--- src/rtl/lc3b_types.sv ---
// Shared LC-3b types used by the victim-cache write-back path.
package lc3b_types;

   typedef logic [127:0] lc3b_line;
   typedef logic [11:0]  lc3b_line_addr;

   typedef enum logic [0:0] {
      VCWB_IDLE,
      VCWB_WRITE
   } vc_wb_state_t;

endpackage

--- src/rtl/vc_wb_queue.sv ---
// Circular store of pending dirty lines with head/tail pointers, occupancy count
// and a youngest-match combinational lookup.
module vc_wb_queue
   import lc3b_types::*;
#(
   parameter int unsigned DEPTH  = 4,
   parameter int unsigned ADDR_W = 12,
   parameter int unsigned DATA_W = 128
) (
   input  logic                       clk,
   input  logic                       reset,
   input  logic                       push,
   input  logic [ADDR_W-1:0]          push_addr,
   input  logic [DATA_W-1:0]          push_data,
   input  logic                       pop,
   output logic [ADDR_W-1:0]          head_addr,
   output logic [DATA_W-1:0]          head_data,
   output logic                       full,
   output logic                       empty,
   output logic [$clog2(DEPTH):0]     count,
   input  logic [ADDR_W-1:0]          lookup_address,
   output logic                       lookup_hit,
   output logic [DATA_W-1:0]          lookup_data
);

   localparam int unsigned PTR_W = $clog2(DEPTH);
   localparam int unsigned CNT_W = $clog2(DEPTH) + 1;

   logic [ADDR_W-1:0] addr_q [DEPTH];
   logic [DATA_W-1:0] data_q [DEPTH];
   logic [DEPTH-1:0]  valid_q, valid_d;
   logic [PTR_W-1:0]  head_q, head_d;
   logic [PTR_W-1:0]  tail_q, tail_d;
   logic [CNT_W-1:0]  count_q, count_d;
   logic              push_en, pop_en;

   assign full    = (count_q == CNT_W'(DEPTH));
   assign empty   = (count_q == '0);
   assign count   = count_q;
   assign push_en = push && !full;
   assign pop_en  = pop && !empty;

   assign head_addr = addr_q[head_q];
   assign head_data = data_q[head_q];

   // Payload storage carries no reset; only the valid bits gate its use.
   always_ff @(posedge clk) begin
      if (push_en) begin
         addr_q[tail_q] <= push_addr;
         data_q[tail_q] <= push_data;
      end
   end

   always_comb begin
      valid_d = valid_q;
      head_d  = head_q;
      tail_d  = tail_q;
      count_d = count_q;
      if (pop_en) begin
         valid_d[head_q] = 1'b0;
         head_d          = head_q + PTR_W'(1);
      end
      if (push_en) begin
         valid_d[tail_q] = 1'b1;
         tail_d          = tail_q + PTR_W'(1);
      end
      case ({push_en, pop_en})
         2'b10:   count_d = count_q + CNT_W'(1);
         2'b01:   count_d = count_q - CNT_W'(1);
         default: count_d = count_q;
      endcase
   end

   always_ff @(posedge clk or posedge reset) begin
      if (reset) begin
         valid_q <= '0;
         head_q  <= '0;
         tail_q  <= '0;
         count_q <= '0;
      end else begin
         valid_q <= valid_d;
         head_q  <= head_d;
         tail_q  <= tail_d;
         count_q <= count_d;
      end
   end

   // Walk from oldest to youngest so the last match, the youngest, wins.
   always_comb begin
      logic [PTR_W-1:0] idx;
      idx         = '0;
      lookup_hit  = 1'b0;
      lookup_data = '0;
      for (int unsigned i = 0; i < DEPTH; i++) begin
         idx = head_q + PTR_W'(i);
         if (valid_q[idx] && (addr_q[idx] == lookup_address)) begin
            lookup_hit  = 1'b1;
            lookup_data = data_q[idx];
         end
      end
   end

endmodule

--- src/rtl/vc_wb_drain.sv ---
// Write-back drain buffer: queues dirty victim lines and retires them to pmem
// one at a time, with a lookup port for pending lines.
module vc_wb_drain
   import lc3b_types::*;
#(
   parameter int unsigned DEPTH  = 4,
   parameter int unsigned ADDR_W = 12,
   parameter int unsigned DATA_W = 128
) (
   input  logic                   clk,
   input  logic                   reset,
   input  logic                   wb_valid,
   input  logic [ADDR_W-1:0]      wb_address,
   input  logic [DATA_W-1:0]      wb_data,
   output logic                   wb_ready,
   input  logic [ADDR_W-1:0]      lookup_address,
   output logic                   lookup_hit,
   output logic [DATA_W-1:0]      lookup_data,
   output logic [15:0]            pmem_address,
   output logic [DATA_W-1:0]      pmem_wdata,
   output logic                   pmem_write,
   input  logic                   pmem_resp,
   output logic                   empty,
   output logic [$clog2(DEPTH):0] count
);

   vc_wb_state_t      state_q, state_d;
   logic              full;
   logic              pop;
   logic [ADDR_W-1:0] head_addr;
   logic [DATA_W-1:0] head_data;

   assign wb_ready = !full;

   vc_wb_queue #(
      .DEPTH  (DEPTH),
      .ADDR_W (ADDR_W),
      .DATA_W (DATA_W)
   ) u_queue (
      .clk            (clk),
      .reset          (reset),
      .push           (wb_valid),
      .push_addr      (wb_address),
      .push_data      (wb_data),
      .pop            (pop),
      .head_addr      (head_addr),
      .head_data      (head_data),
      .full           (full),
      .empty          (empty),
      .count          (count),
      .lookup_address (lookup_address),
      .lookup_hit     (lookup_hit),
      .lookup_data    (lookup_data)
   );

   always_ff @(posedge clk or posedge reset) begin
      if (reset) begin
         state_q <= VCWB_IDLE;
      end else begin
         state_q <= state_d;
      end
   end

   // Returning to IDLE after every response forces a low pmem_write cycle
   // between back-to-back writes.
   always_comb begin
      state_d = state_q;
      pop     = 1'b0;
      case (state_q)
         VCWB_IDLE: begin
            if (!empty) state_d = VCWB_WRITE;
         end
         VCWB_WRITE: begin
            if (pmem_resp) begin
               pop     = 1'b1;
               state_d = VCWB_IDLE;
            end
         end
         default: state_d = VCWB_IDLE;
      endcase
   end

   assign pmem_write   = (state_q == VCWB_WRITE);
   assign pmem_address = 16'({head_addr, 4'b0000});
   assign pmem_wdata   = head_data;

endmodule

--- config.mk ---
export PLATFORM = asap7
export DESIGN_NAME = vc_wb_drain
export DESIGN_NICKNAME = d
export VERILOG_FILES = /design/src/rtl/lc3b_types.sv /design/src/rtl/vc_wb_queue.sv /design/src/rtl/vc_wb_drain.sv
export SDC_FILE = /design/constraint.sdc
export NUM_CORES = 1
export LEC_CHECK = 0
export ABC_AREA = 1
export BUFFER_PORTS_ARGS = -buffer_cell BUFx2_ASAP7_75t_R
export CAP_MARGIN = 10
export CORE_MARGIN = 1
export CORE_UTILIZATION = 46
export CORNER = BC
export CTS_BUF_LIST = BUFx8_ASAP7_75t_R
export DETAILED_ROUTE_END_ITERATION = 7
export PLACE_DENSITY_LB_ADDON = 0.3
export SLEW_MARGIN = 20
export SYNTH_ARGS = -nofsm -noshare
export SYNTH_HDL_FRONTEND = slang
export SYNTH_SLANG_ARGS = --single-unit
--- constraint.sdc ---
# times in ps, capacitances in fF
create_clock -name clk -period 360 [get_ports clk]
set_input_delay 36 -clock clk [delete_from_list [all_inputs] [get_ports clk]]
set_output_delay 36 -clock clk [all_outputs]
set_load 3 [all_outputs]
==> metrics.txt, run 1 <==
CP peak stage delay 54 ps; sequential power share 21.6%; Worst Max-Slew Pin Slew 250 ps; vias 54724; worst setup path category reg -> out; crit-path cells BUFx3 -> BUFx10 -> BUFx10 -> AND2x2 -> AO21x1 -> AND2x2 -> AO21x1 -> OAI21x1 -> NAND2x1 -> AOI21x1 -> BUFx3; vias in the first global route 49363; CTS Sinks 572; synthesized-area fraction occupied by adder cells 0%; largest net degree at the start of global routing 103; core area 1460 um^2; reg2reg path depth 9; static leakage 516 nW; Switch Pwr 12.2 mW; final setup fails 254; busiest layer in global routing M2; worst slew margin relative to its limit 21.9%; FMAX 2150 MHz; WL final 16900 um; post-route ant nets 0; diodes inserted 0; Yosys Warn Count 1; first-pass detailed-route iteration total 4; FF+latch count, synth 572; port bufs 430; filler instances 7839; HPWL Detailed 12200 um; failing checks negative setup slack; Final Critical Period 465 ps; M3 WL 8380 um; H-tree levels 3; starting density of the core 46.3%; M3 Usage GRT 25.6%; Total Power 27.0 mW; Clk Latency, worst-skew pair 72 ps; DR WL/cell 2.22 um; RSZ-0062 raised after global routing true; grt ovf 0; status complete, but fails checks; peak fanout along the critical path 93; Place WS -20.3 ps; layout cell share with drive strength beyond 1 34.0%; final worst slack -105 ps; Seq/Total Area, Yosys 24.9%; Peak VDD IR 0.0118 V; GR Util M4 2.02%; final hold vios 0; Initial DRC Count 769; drt drc 0; routed vias/inst 7.19; DIE WIDTH 40.3 um; Worst-path clk slew 12 ps; GPL Wtd Cong 0.571; CP endpoint kind output pin; Global Route Usage Sum 12.2%; row count 141; setup TNS -18102 ps; WL M2 6550 um; hold crit path type in -> reg; Die Ht 40.3 um; switching power share of the total 45.3%; hold depth 4; Longest Clk Path Bufs 3; post-synthesis area per instance 0.108 um^2; CTS Buf Count 74; Clk pwr share 7.8%; # nets final 7353; Mapped Cells 6240; simple-gate share of the synthesized area 34.4%; r2r endpoint u_queue.data_q[0][114]$_DFFE_PP_; Logic pwr share 70.6%; Final Cycle Share 129%; Max Cap Violations 0; DIE AREA 1620 um^2; xor/xnor cell area share of the yosys netlist 0.262%; CP startpoint u_queue.head_q[0]$_DFFE_PP0P_; first-pass GRT wire length 25800 um; Worst R2R Setup Slack 61 ps; Req. time, crit path 324 ps; fin. max-slew vios 0; FF-to-FF Start u_queue.count[0]$_DFFE_PP0P_; PwrDens 34600 nW/um^2; Startpoint Class flip-flop; Int Pwr 14.8 mW; clock root buffer BUFx8; Syn Std Cell Area 674 um^2; Layout area overhead 15.8%; Compound-Gate Fraction of Synth Area 31.1%; largest family of logic cells by synthesized area simple AND/OR/NAND/NOR gates; Critical Path AT 429 ps; # IOs 435; CP endpoint lookup_data[54]; CTS tree built; M4 wire length 1560 um; Yosys cell types 34; M2 Use GR 29.1%; slowest CP cell DFFASRHQNx1; Max Clock Skew 4.63 ps
-- worst min-delay path by stage --
stage                                        start                         endpoint
finish                                 wb_data[72]  u_queue.data_q[1][72]$_DFFE_PP_
global route                           wb_data[72]  u_queue.data_q[1][72]$_DFFE_PP_
CTS                                  wb_address[8]   u_queue.addr_q[0][8]$_DFFE_PP_
detailed placement  u_queue.addr_q[0][2]$_DFFE_PP_   u_queue.addr_q[0][2]$_DFFE_PP_
global placement      u_queue.valid_q[1]$_DFF_PP0_     u_queue.valid_q[1]$_DFF_PP0_
floorplan                                    reset             pmem_write$_DFF_PP0_
-- sequential cells by signal (all words and copies together), names as in the netlist --
register and cells:
u_queue.data_q 512, u_queue.addr_q 48, u_queue.valid_q 4, u_queue.count 3
u_queue.head_q 2, u_queue.tail_q 2, pmem_write 1
-- power groups by stage --
stage	combinational [mW]	clock (mW)	sequential (mW)
floorplan	15.7	0	5.77
global placement	18.1	0	5.88
detailed placement	18.3	0	5.90
CTS	18.9	2.12	5.83
global route	19.8	2.20	5.92
finish	19.1	2.10	5.84
-- layer usage --
metal / vias up / part of all wire (%)
M7: - / 0
M6: 0 / 0
M5: 0 / 2.2
M4: 394 / 9.3
M3: 2821 / 50
M2: 29482 / 39
M1: 22027 / -
-- critical path: cells and delay by family, from the launching register on --
| kind | cells | cell delay, ps |
|---|---|---|
| AND/OR/NAND/NOR | 3 | 72 |
| buffers and inverters | 4 | 92 |
| AO/OA/AOI/OAI | 4 | 63 |
| flip-flops | 1 | 54 |
-- kinds of logic after synthesis --
| family | Yosys count |
|---|---|
| buffers and inverters | 979 |
| other | 2 |
| and+or+nand+nor | 2518 |
| AOI/OAI and AO/OA | 2158 |
| xor gates and xnor gates | 11 |
| DFF | 572 |
-- synth_stat cells --
library cell | instances | area (um^2)
AND2x2 | 663 | 58.0
AND3x1 | 4 | 0.350
AO21x1 | 1331 | 116
AO22x1 | 1 | 0.131
AOI211x1 | 4 | 0.700
AOI21x1 | 333 | 38.8
AOI22x1 | 2 | 0.292
BUFx12f | 11 | 2.89
BUFx2 | 418 | 30.5
BUFx3 | 46 | 4.02
BUFx4f | 19 | 2.22
BUFx5 | 2 | 0.233
BUFx6f | 19 | 2.77
DFFASRHQNx1 | 12 | 4.55
DFFHQNx1 | 560 | 163
INVx1 | 462 | 20.2
INVx2 | 1 | 0.0583
INVx4 | 1 | 0.0875
NAND2x1 | 584 | 51.1
NAND3x1 | 18 | 2.89
NOR2x1 | 1098 | 96.1
NOR2x2 | 1 | 0.146
NOR3x1 | 140 | 22.5
OA21x2 | 275 | 28.1
OA22x2 | 1 | 0.146
OAI21x1 | 208 | 24.3
OAI22x1 | 3 | 0.437
OR2x2 | 7 | 0.612
OR3x1 | 2 | 0.175
OR4x1 | 1 | 0.102
TIEHIx1 | 1 | 0.0437
TIELOx1 | 1 | 0.0437
XNOR2x2 | 1 | 0.160
XOR2x2 | 10 | 1.60
-- final cells by class --
cell class	count	area (um^2)	area share, %
repair buffers	1381	119	15.2
repair inverters	1	0.0875	0.0112
flip-flops and latches	572	168	21.5
multi-input cells	4687	444	56.9
well taps	353	10.3	1.32
tie cells	16	0.700	0.0897
clock buffers	89	15.6	2.00
inverters	464	20.5	2.63
clock inverters	45	2.62	0.336
-- cells in the final DEF, fill, tap and decap left out, types with 3 or more instances in the layout --
cell,netlist,layout
TIELOx1,1,4
XOR2x2,10,10
NAND3x1,18,17
NOR3x1,140,140
BUFx24,0,3
INVx1,462,491
NOR2x1,1098,1091
INVx2,1,9
OR2x2,7,7
BUFx6f,19,113
OAI21x1,208,208
AND2x4,0,5
AO21x1,1331,1330
BUFx12f,11,15
BUFx8,0,89
BUFx10,0,7
NAND2x2,0,7
NAND2x1,584,577
BUFx2,418,973
OA21x2,275,275
AND2x2,663,658
DFFHQNx1,560,560
OAI22x1,3,3
INVx3,0,4
NOR2x2,1,8
AOI21x1,333,333
DFFASRHQNx1,12,12
AND3x1,4,4
BUFx4f,19,19
AOI211x1,4,4
TIEHIx1,1,12
BUFx3,46,249
-- through the flow --
step | hold slack [ps] | instances | cell area, um^2 | utilization [%]
after floorplan | 37.1 | 6254 | 674 | -
after global placement | 44.6 | 6900 | 715 | 49.2
after detailed placement | 44.7 | 6900 | 715 | 49.2
after CTS | 0.124 | 7590 | 776 | 53.3
after global routing | 2.88 | 7608 | 780 | 53.6
final | 8.14 | 7608 | 780 | 53.6
-- timing repair --
item,in CTS,in global routing
hold buffers,549,0
endpoints found under the setup margin,257,257
gates cloned,2,4
pin swaps,3,15
hold endpoints to repair,575,0
gates resized for setup,50,55
setup buffers,5,14
No activity file was read; power rests on OpenSTA's default activity.
==> run 2: changes to the inputs <==
--- a/config.mk
+++ b/config.mk
@@ -8,12 +8,12 @@
 export ABC_AREA = 1
 export BUFFER_PORTS_ARGS = -buffer_cell BUFx2_ASAP7_75t_R
 export CAP_MARGIN = 10
-export CORE_MARGIN = 1
 export CORE_UTILIZATION = 46
 export CORNER = BC
 export CTS_BUF_LIST = BUFx8_ASAP7_75t_R
 export DETAILED_ROUTE_END_ITERATION = 7
 export PLACE_DENSITY_LB_ADDON = 0.3
+export RECOVER_POWER = 50
 export SLEW_MARGIN = 20
 export SYNTH_ARGS = -nofsm -noshare
 export SYNTH_HDL_FRONTEND = slang
==> metrics.txt, run 2 (same netlist as run 1, synthesis figures left out) <==
status complete, but fails checks; failing checks negative setup slack; Initial DRC Count 792; diodes inserted 0; # IOs 435; vias 54781; Int Pwr 14.8 mW; Worst Max-Slew Pin Slew 236 ps; final setup fails 253; final worst slack -112 ps; hold crit path type in -> reg; Critical Path AT 436 ps; Layout Utilization 53.6%; Req. time, crit path 324 ps; RSZ-0062 raised after global routing true; routed vias/inst 7.20; setup TNS -18352 ps; WL final 16900 um; PwrDens 34600 nW/um^2; Longest Clk Path Bufs 3; fin cells 7608; CTS tree built; max reg flops 512; peak fanout along the critical path 93; most frequent cells in the layout AO21x1, NOR2x1, BUFx2; # nets final 7353; static leakage 516 nW; Die Ht 40.3 um; GPL Wtd Cong 0.571; CP endpoint kind output pin; Startpoint Class flip-flop; drt drc 0; final hold vios 0; Clk Latency, worst-skew pair 72 ps; CTS Buf Count 74; Global Route Usage Sum 12.2%; port bufs 430; post-route ant nets 0; Logic pwr share 70.6%; fin. max-slew vios 0; DIE AREA 1620 um^2; largest net degree at the start of global routing 103; sequential power share 21.6%; Layout area overhead 15.8%; Max Clock Skew 4.72 ps; first-pass GRT wire length 25800 um; Peak VDD IR 0.0118 V; first-pass detailed-route iteration total 4; vias in the first global route 49363; Max Cap Violations 0; switching power share of the total 45.2%; cell count after placement 6900; worst slew margin relative to its limit 26.2%; Reg with most FFs u_queue.data_q; Clk pwr share 7.8%; FMAX 2120 MHz; layout cell share with drive strength beyond 1 34.0%; most common cell after layout, fill and taps aside AO21x1; worst setup path category reg -> out; grt ovf 0; Top Registers u_queue.data_q: 512 flops, u_queue.addr_q: 48 flops, u_queue.valid_q: 4 flops; Worst-path clk slew 12 ps; Final Cycle Share 131%; H-tree levels 3; Place WS -20.3 ps; DR WL/cell 2.22 um; clock root buffer BUFx8; Worst R2R Setup Slack 60 ps; CTS Sinks 572; Switch Pwr 12.2 mW; row count 141; HPWL Detailed 12200 um; core area 1460 um^2; Final Critical Period 472 ps; starting density of the core 46.3%; DIE WIDTH 40.3 um
[run 2: metal layers]
metal	vias to the layer above	global-route usage, %	wire [um]
M7	-	0	0
M6	0	0	0
M4	396	2.02	1590
M1	22027	-	-
M2	29485	29.1	6530
M3	2873	25.6	8370
M5	0	1.98	367
[run 2: area by class of cell]
class                      instances  area (um^2)
fill                            7838          675
clock buffer                      89         15.6
timing repair inverter             1       0.0875
timing repair buffer            1381          118
multi-input combinational       4687          444
sequential                       572          168
tap                              353         10.3
inverter                         464         20.5
tie                               16        0.700
clock inverter                    45         2.62
[run 2: power groups by stage]
stage	clock, mW	sequential, mW	combinational, mW
after floorplan	0	5.77	15.7
after global placement	0	5.88	18.1
after detailed placement	0	5.90	18.3
after CTS	2.12	5.83	18.9
after global routing	2.20	5.92	19.8
final	2.10	5.84	19.1
[run 2: worst paths after layout]
check,startpoint,to,cells after the start
max in group asynchronous,reset,u_queue.tail_q[1]$_DFFE_PP0P_,6
min in group asynchronous,reset,pmem_write$_DFF_PP0_,6
min reg2reg,u_queue.valid_q[1]$_DFF_PP0_,u_queue.valid_q[1]$_DFF_PP0_,1
max,u_queue.head_q[0]$_DFFE_PP0P_,lookup_data[54],11
max reg2reg,u_queue.count[0]$_DFFE_PP0P_,u_queue.data_q[1][53]$_DFFE_PP_,10
min,wb_data[72],u_queue.data_q[1][72]$_DFFE_PP_,4
[run 2: metrics by stage]
stage / hold WS, ps / instance area, um^2 / power, mW
after floorplan: 37.1 / 674 / 21.4
after CTS: 0.124 / 776 / 26.8
after global placement: 44.6 / 715 / 24.0
final: 8.14 / 780 / 27.0
after global routing: 2.88 / 780 / 27.9
after detailed placement: 44.7 / 715 / 24.2
[run 2: timing repair]
action / CTS / global route
hold endpoints to repair: 575 / 0
hold buffers: 549 / 0
resized for setup: 50 / 55
gates cloned: 2 / 4
pin swaps: 3 / 15
setup endpoints to repair: 257 / 257
setup buffers: 5 / 14
[run 2: critical path, cell delays in order (launching register included)]
cell         delay (ps)
DFFASRHQNx1          54
BUFx3                21
BUFx10               21
BUFx10               34
AND2x2               47
AO21x1               19
AND2x2               17
AO21x1               21
OAI21x1              13
NAND2x1               9
AOI21x1              10
BUFx3                16
==> run 3: changes to the inputs <==
--- a/config.mk
+++ b/config.mk
@@ -17,4 +17,6 @@
 export SLEW_MARGIN = 20
 export SYNTH_ARGS = -nofsm -noshare
 export SYNTH_HDL_FRONTEND = slang
+export SYNTH_HIERARCHICAL = 1
+export SYNTH_MINIMUM_KEEP_SIZE = 0
 export SYNTH_SLANG_ARGS = --single-unit
==> metrics.txt, run 3 <==
core area 1450 um^2; RSZ-0062 raised after global routing true; Compound-Gate Fraction of Synth Area 31.4%; xor/xnor cell area share of the yosys netlist 0.289%; Global Route Usage Sum 12.2%; DIE AREA 1620 um^2; Max Cap Violations 1; peak fanout along the critical path 16; row count 141; Layout area overhead 16.1%; Startpoint Class flip-flop; FF-to-FF Start u_queue/count[1]$_DFFE_PP0P_; Final Cycle Share 128%; M3 WL 8200 um; Post-synth top cells AO21x1, NOR2x1, NAND2x1; worst slew margin relative to its limit -5.43%; post-synthesis area per instance 0.108 um^2; Worst R2R Setup Slack -33 ps; H-tree levels 3; Worst-path clk slew 11 ps; Top Registers u_queue/data_q: 512 flops, u_queue/addr_q: 48 flops, u_queue/valid_q: 4 flops; CP endpoint kind output pin; clock root buffer BUFx8; DIE WIDTH 40.2 um; top-area cell type share of the netlist area 24.3%; FMAX 2160 MHz; Syn Std Cell Area 672 um^2; CP endpoint lookup_data[71]; Seq/Total Area, Yosys 25.0%; filler instances 7897; Critical Path AT 427 ps; Clk Latency, worst-skew pair 75 ps; drt drc 0; largest net degree at the start of global routing 135; Longest Clk Path Bufs 3; CTS tree built; final setup fails 364; Req. time, crit path 324 ps; CP startpoint u_queue/head_q[0]$_DFFE_PP0P_; Peak VDD IR 0.0117 V; Main synth FF type DFFHQNx1; largest area contributor in the netlist DFFHQNx1; status complete, but fails checks; hold crit path type in -> reg; grt ovf 0; DR WL/cell 2.23 um; Worst Max-Slew Pin Slew 337 ps; count leader, synth AO21x1; largest family of logic cells by synthesized area simple AND/OR/NAND/NOR gates; Max Clock Skew 7.60 ps; FF+latch count, synth 572; most frequent cells in the layout AO21x1, BUFx2, NOR2x1; layout cell share with drive strength beyond 1 36.2%; Yosys cell types 33; WL M2 6680 um; max reg flops 512; M4 wire length 1690 um; most common cell after layout, fill and taps aside AO21x1; worst setup path category reg -> out; starting density of the core 46.2%; first-pass detailed-route iteration total 4; asr flop ratio synth 2.10%; fin. max-slew vios 38; simple-gate share of the synthesized area 34.0%; Reg with most FFs u_queue/data_q; Final Critical Period 463 ps; static leakage 522 nW; reg2reg path depth 8; synthesized-area fraction occupied by adder cells 0%; Synth area leaders DFFHQNx1, AO21x1, NOR2x1; diodes inserted 0; r2r endpoint u_queue/data_q[1][66]$_DFFE_PP_; final worst slack -103 ps; HPWL Detailed 12200 um; # IOs 435; failing checks max-capacitance violations, max-slew violations, negative setup slack; Initial DRC Count 747; Mapped Cells 6203; vias in the first global route 48727; Place WS -15.4 ps; first-pass GRT wire length 25700 um; GPL Wtd Cong 0.577; PwrDens 33700 nW/um^2; port bufs 430; Yosys Warn Count 33; # nets final 7334; post-route ant nets 0; CTS Buf Count 74; final hold vios 0; routed vias/inst 7.16; WL final 17000 um; CTS Sinks 572; Total Power 26.3 mW; Die Ht 40.2 um; vias 54340
==> run 3: cell count changes after synthesis, moves of 5 or more <==
| cell | change |
|---|---|
| AO21x1 | -139 |
| OA21x2 | +136 |
| NOR2x1 | -128 |
| NAND2x1 | +94 |
| BUFx3 | +26 |
| BUFx2 | -23 |
| OAI21x1 | +14 |
| BUFx4f | -10 |
| AOI21x1 | -7 |
| BUFx6f | -6 |
| BUFx4 | +5 |
| NAND3x1 | -5 |
==> run 3: power breakdown <==
group	internal, mW	switching (mW)	leakage (nW)	total (mW)
clock	1.19	0.956	15.3	2.15
combinational	8.74	9.65	424	18.4
sequential	4.58	1.20	83.2	5.78
==> run 3: critical path, stage by stage, from the launching register on <==
cell and delay [ps]:
DFFASRHQNx1 51, BUFx6f 22, XOR2x2 33, BUFx6f 21, OAI21x1 18, AOI21x1 16
NOR2x1 14, NAND2x1 11, NOR3x1 16, NAND2x2 17, BUFx3 16, BUFx6f 14
BUFx6f 25, OAI21x1 13, NAND2x1 12, AOI21x1 9, BUFx2 19
==> run 3: final cells by class <==
type | count | area (um^2) | area share, %
Multi-Input combinational cell | 4649 | 442 | 56.7
Sequential cell | 572 | 168 | 21.5
Timing Repair Buffer | 1396 | 120 | 15.4
Inverter | 468 | 20.7 | 2.65
Clock buffer | 93 | 16.3 | 2.08
Tap cell | 353 | 10.3 | 1.32
Clock inverter | 39 | 2.16 | 0.276
Tie cell | 16 | 0.700 | 0.0897
Timing Repair inverter | 1 | 0.0875 | 0.0112
==> run 3: layer usage <==
metal,GRT usage [%],part of all wire (%),vias to the layer above
M1,-,-,21939
M2,29.5,39,29237
M3,24.9,48,2788
M4,2.59,10,376
M5,2.10,2.3,0
M6,0,0,0
M7,0,0,-
==> run 3: cells by family (layout without fill, tap and decap cells) <==
family / count (synthesis) / count (layout)
compound gates: 2155 / 2155
other cells: 3 / 16
simple gates: 2482 / 2482
flops: 572 / 572
buf+inv: 979 / 1997
xor+xnor: 12 / 12
==> run 3: worst min-delay path by stage <==
stage | startpoint | endpoint | cells past startpoint
floorplan | reset | pmem_write$_DFF_PP0_ | 1
global route | wb_data[13] | u_queue/data_q[2][13]$_DFFE_PP_ | 4
CTS | wb_data[18] | u_queue/data_q[1][18]$_DFFE_PP_ | 4
finish | wb_data[18] | u_queue/data_q[1][18]$_DFFE_PP_ | 4
detailed placement | reset | pmem_write$_DFF_PP0_ | 2
global placement | reset | pmem_write$_DFF_PP0_ | 2
==> run 3: per-stage QoR <==
stage	TNS (ps)	instance area, um^2	hold WS [ps]	utilization, %	instances
global placement	-882	712	34.9	49.0	6853
detailed placement	-938	712	35.2	49.0	6853
floorplan	0	673	21.9	-	6216
CTS	-15421	773	0.105	53.2	7549
finish	-18730	780	10.1	53.7	7587
global route	-23430	780	2.10	53.7	7587
==> run 3: what timing repair did <==
action,CTS,global route
gates cloned,0,10
endpoints found under the hold margin,575,0
pin swaps,12,14
setup endpoints to repair,253,254
resized for setup,49,78
setup buffers,1,28
hold buffers,563,0
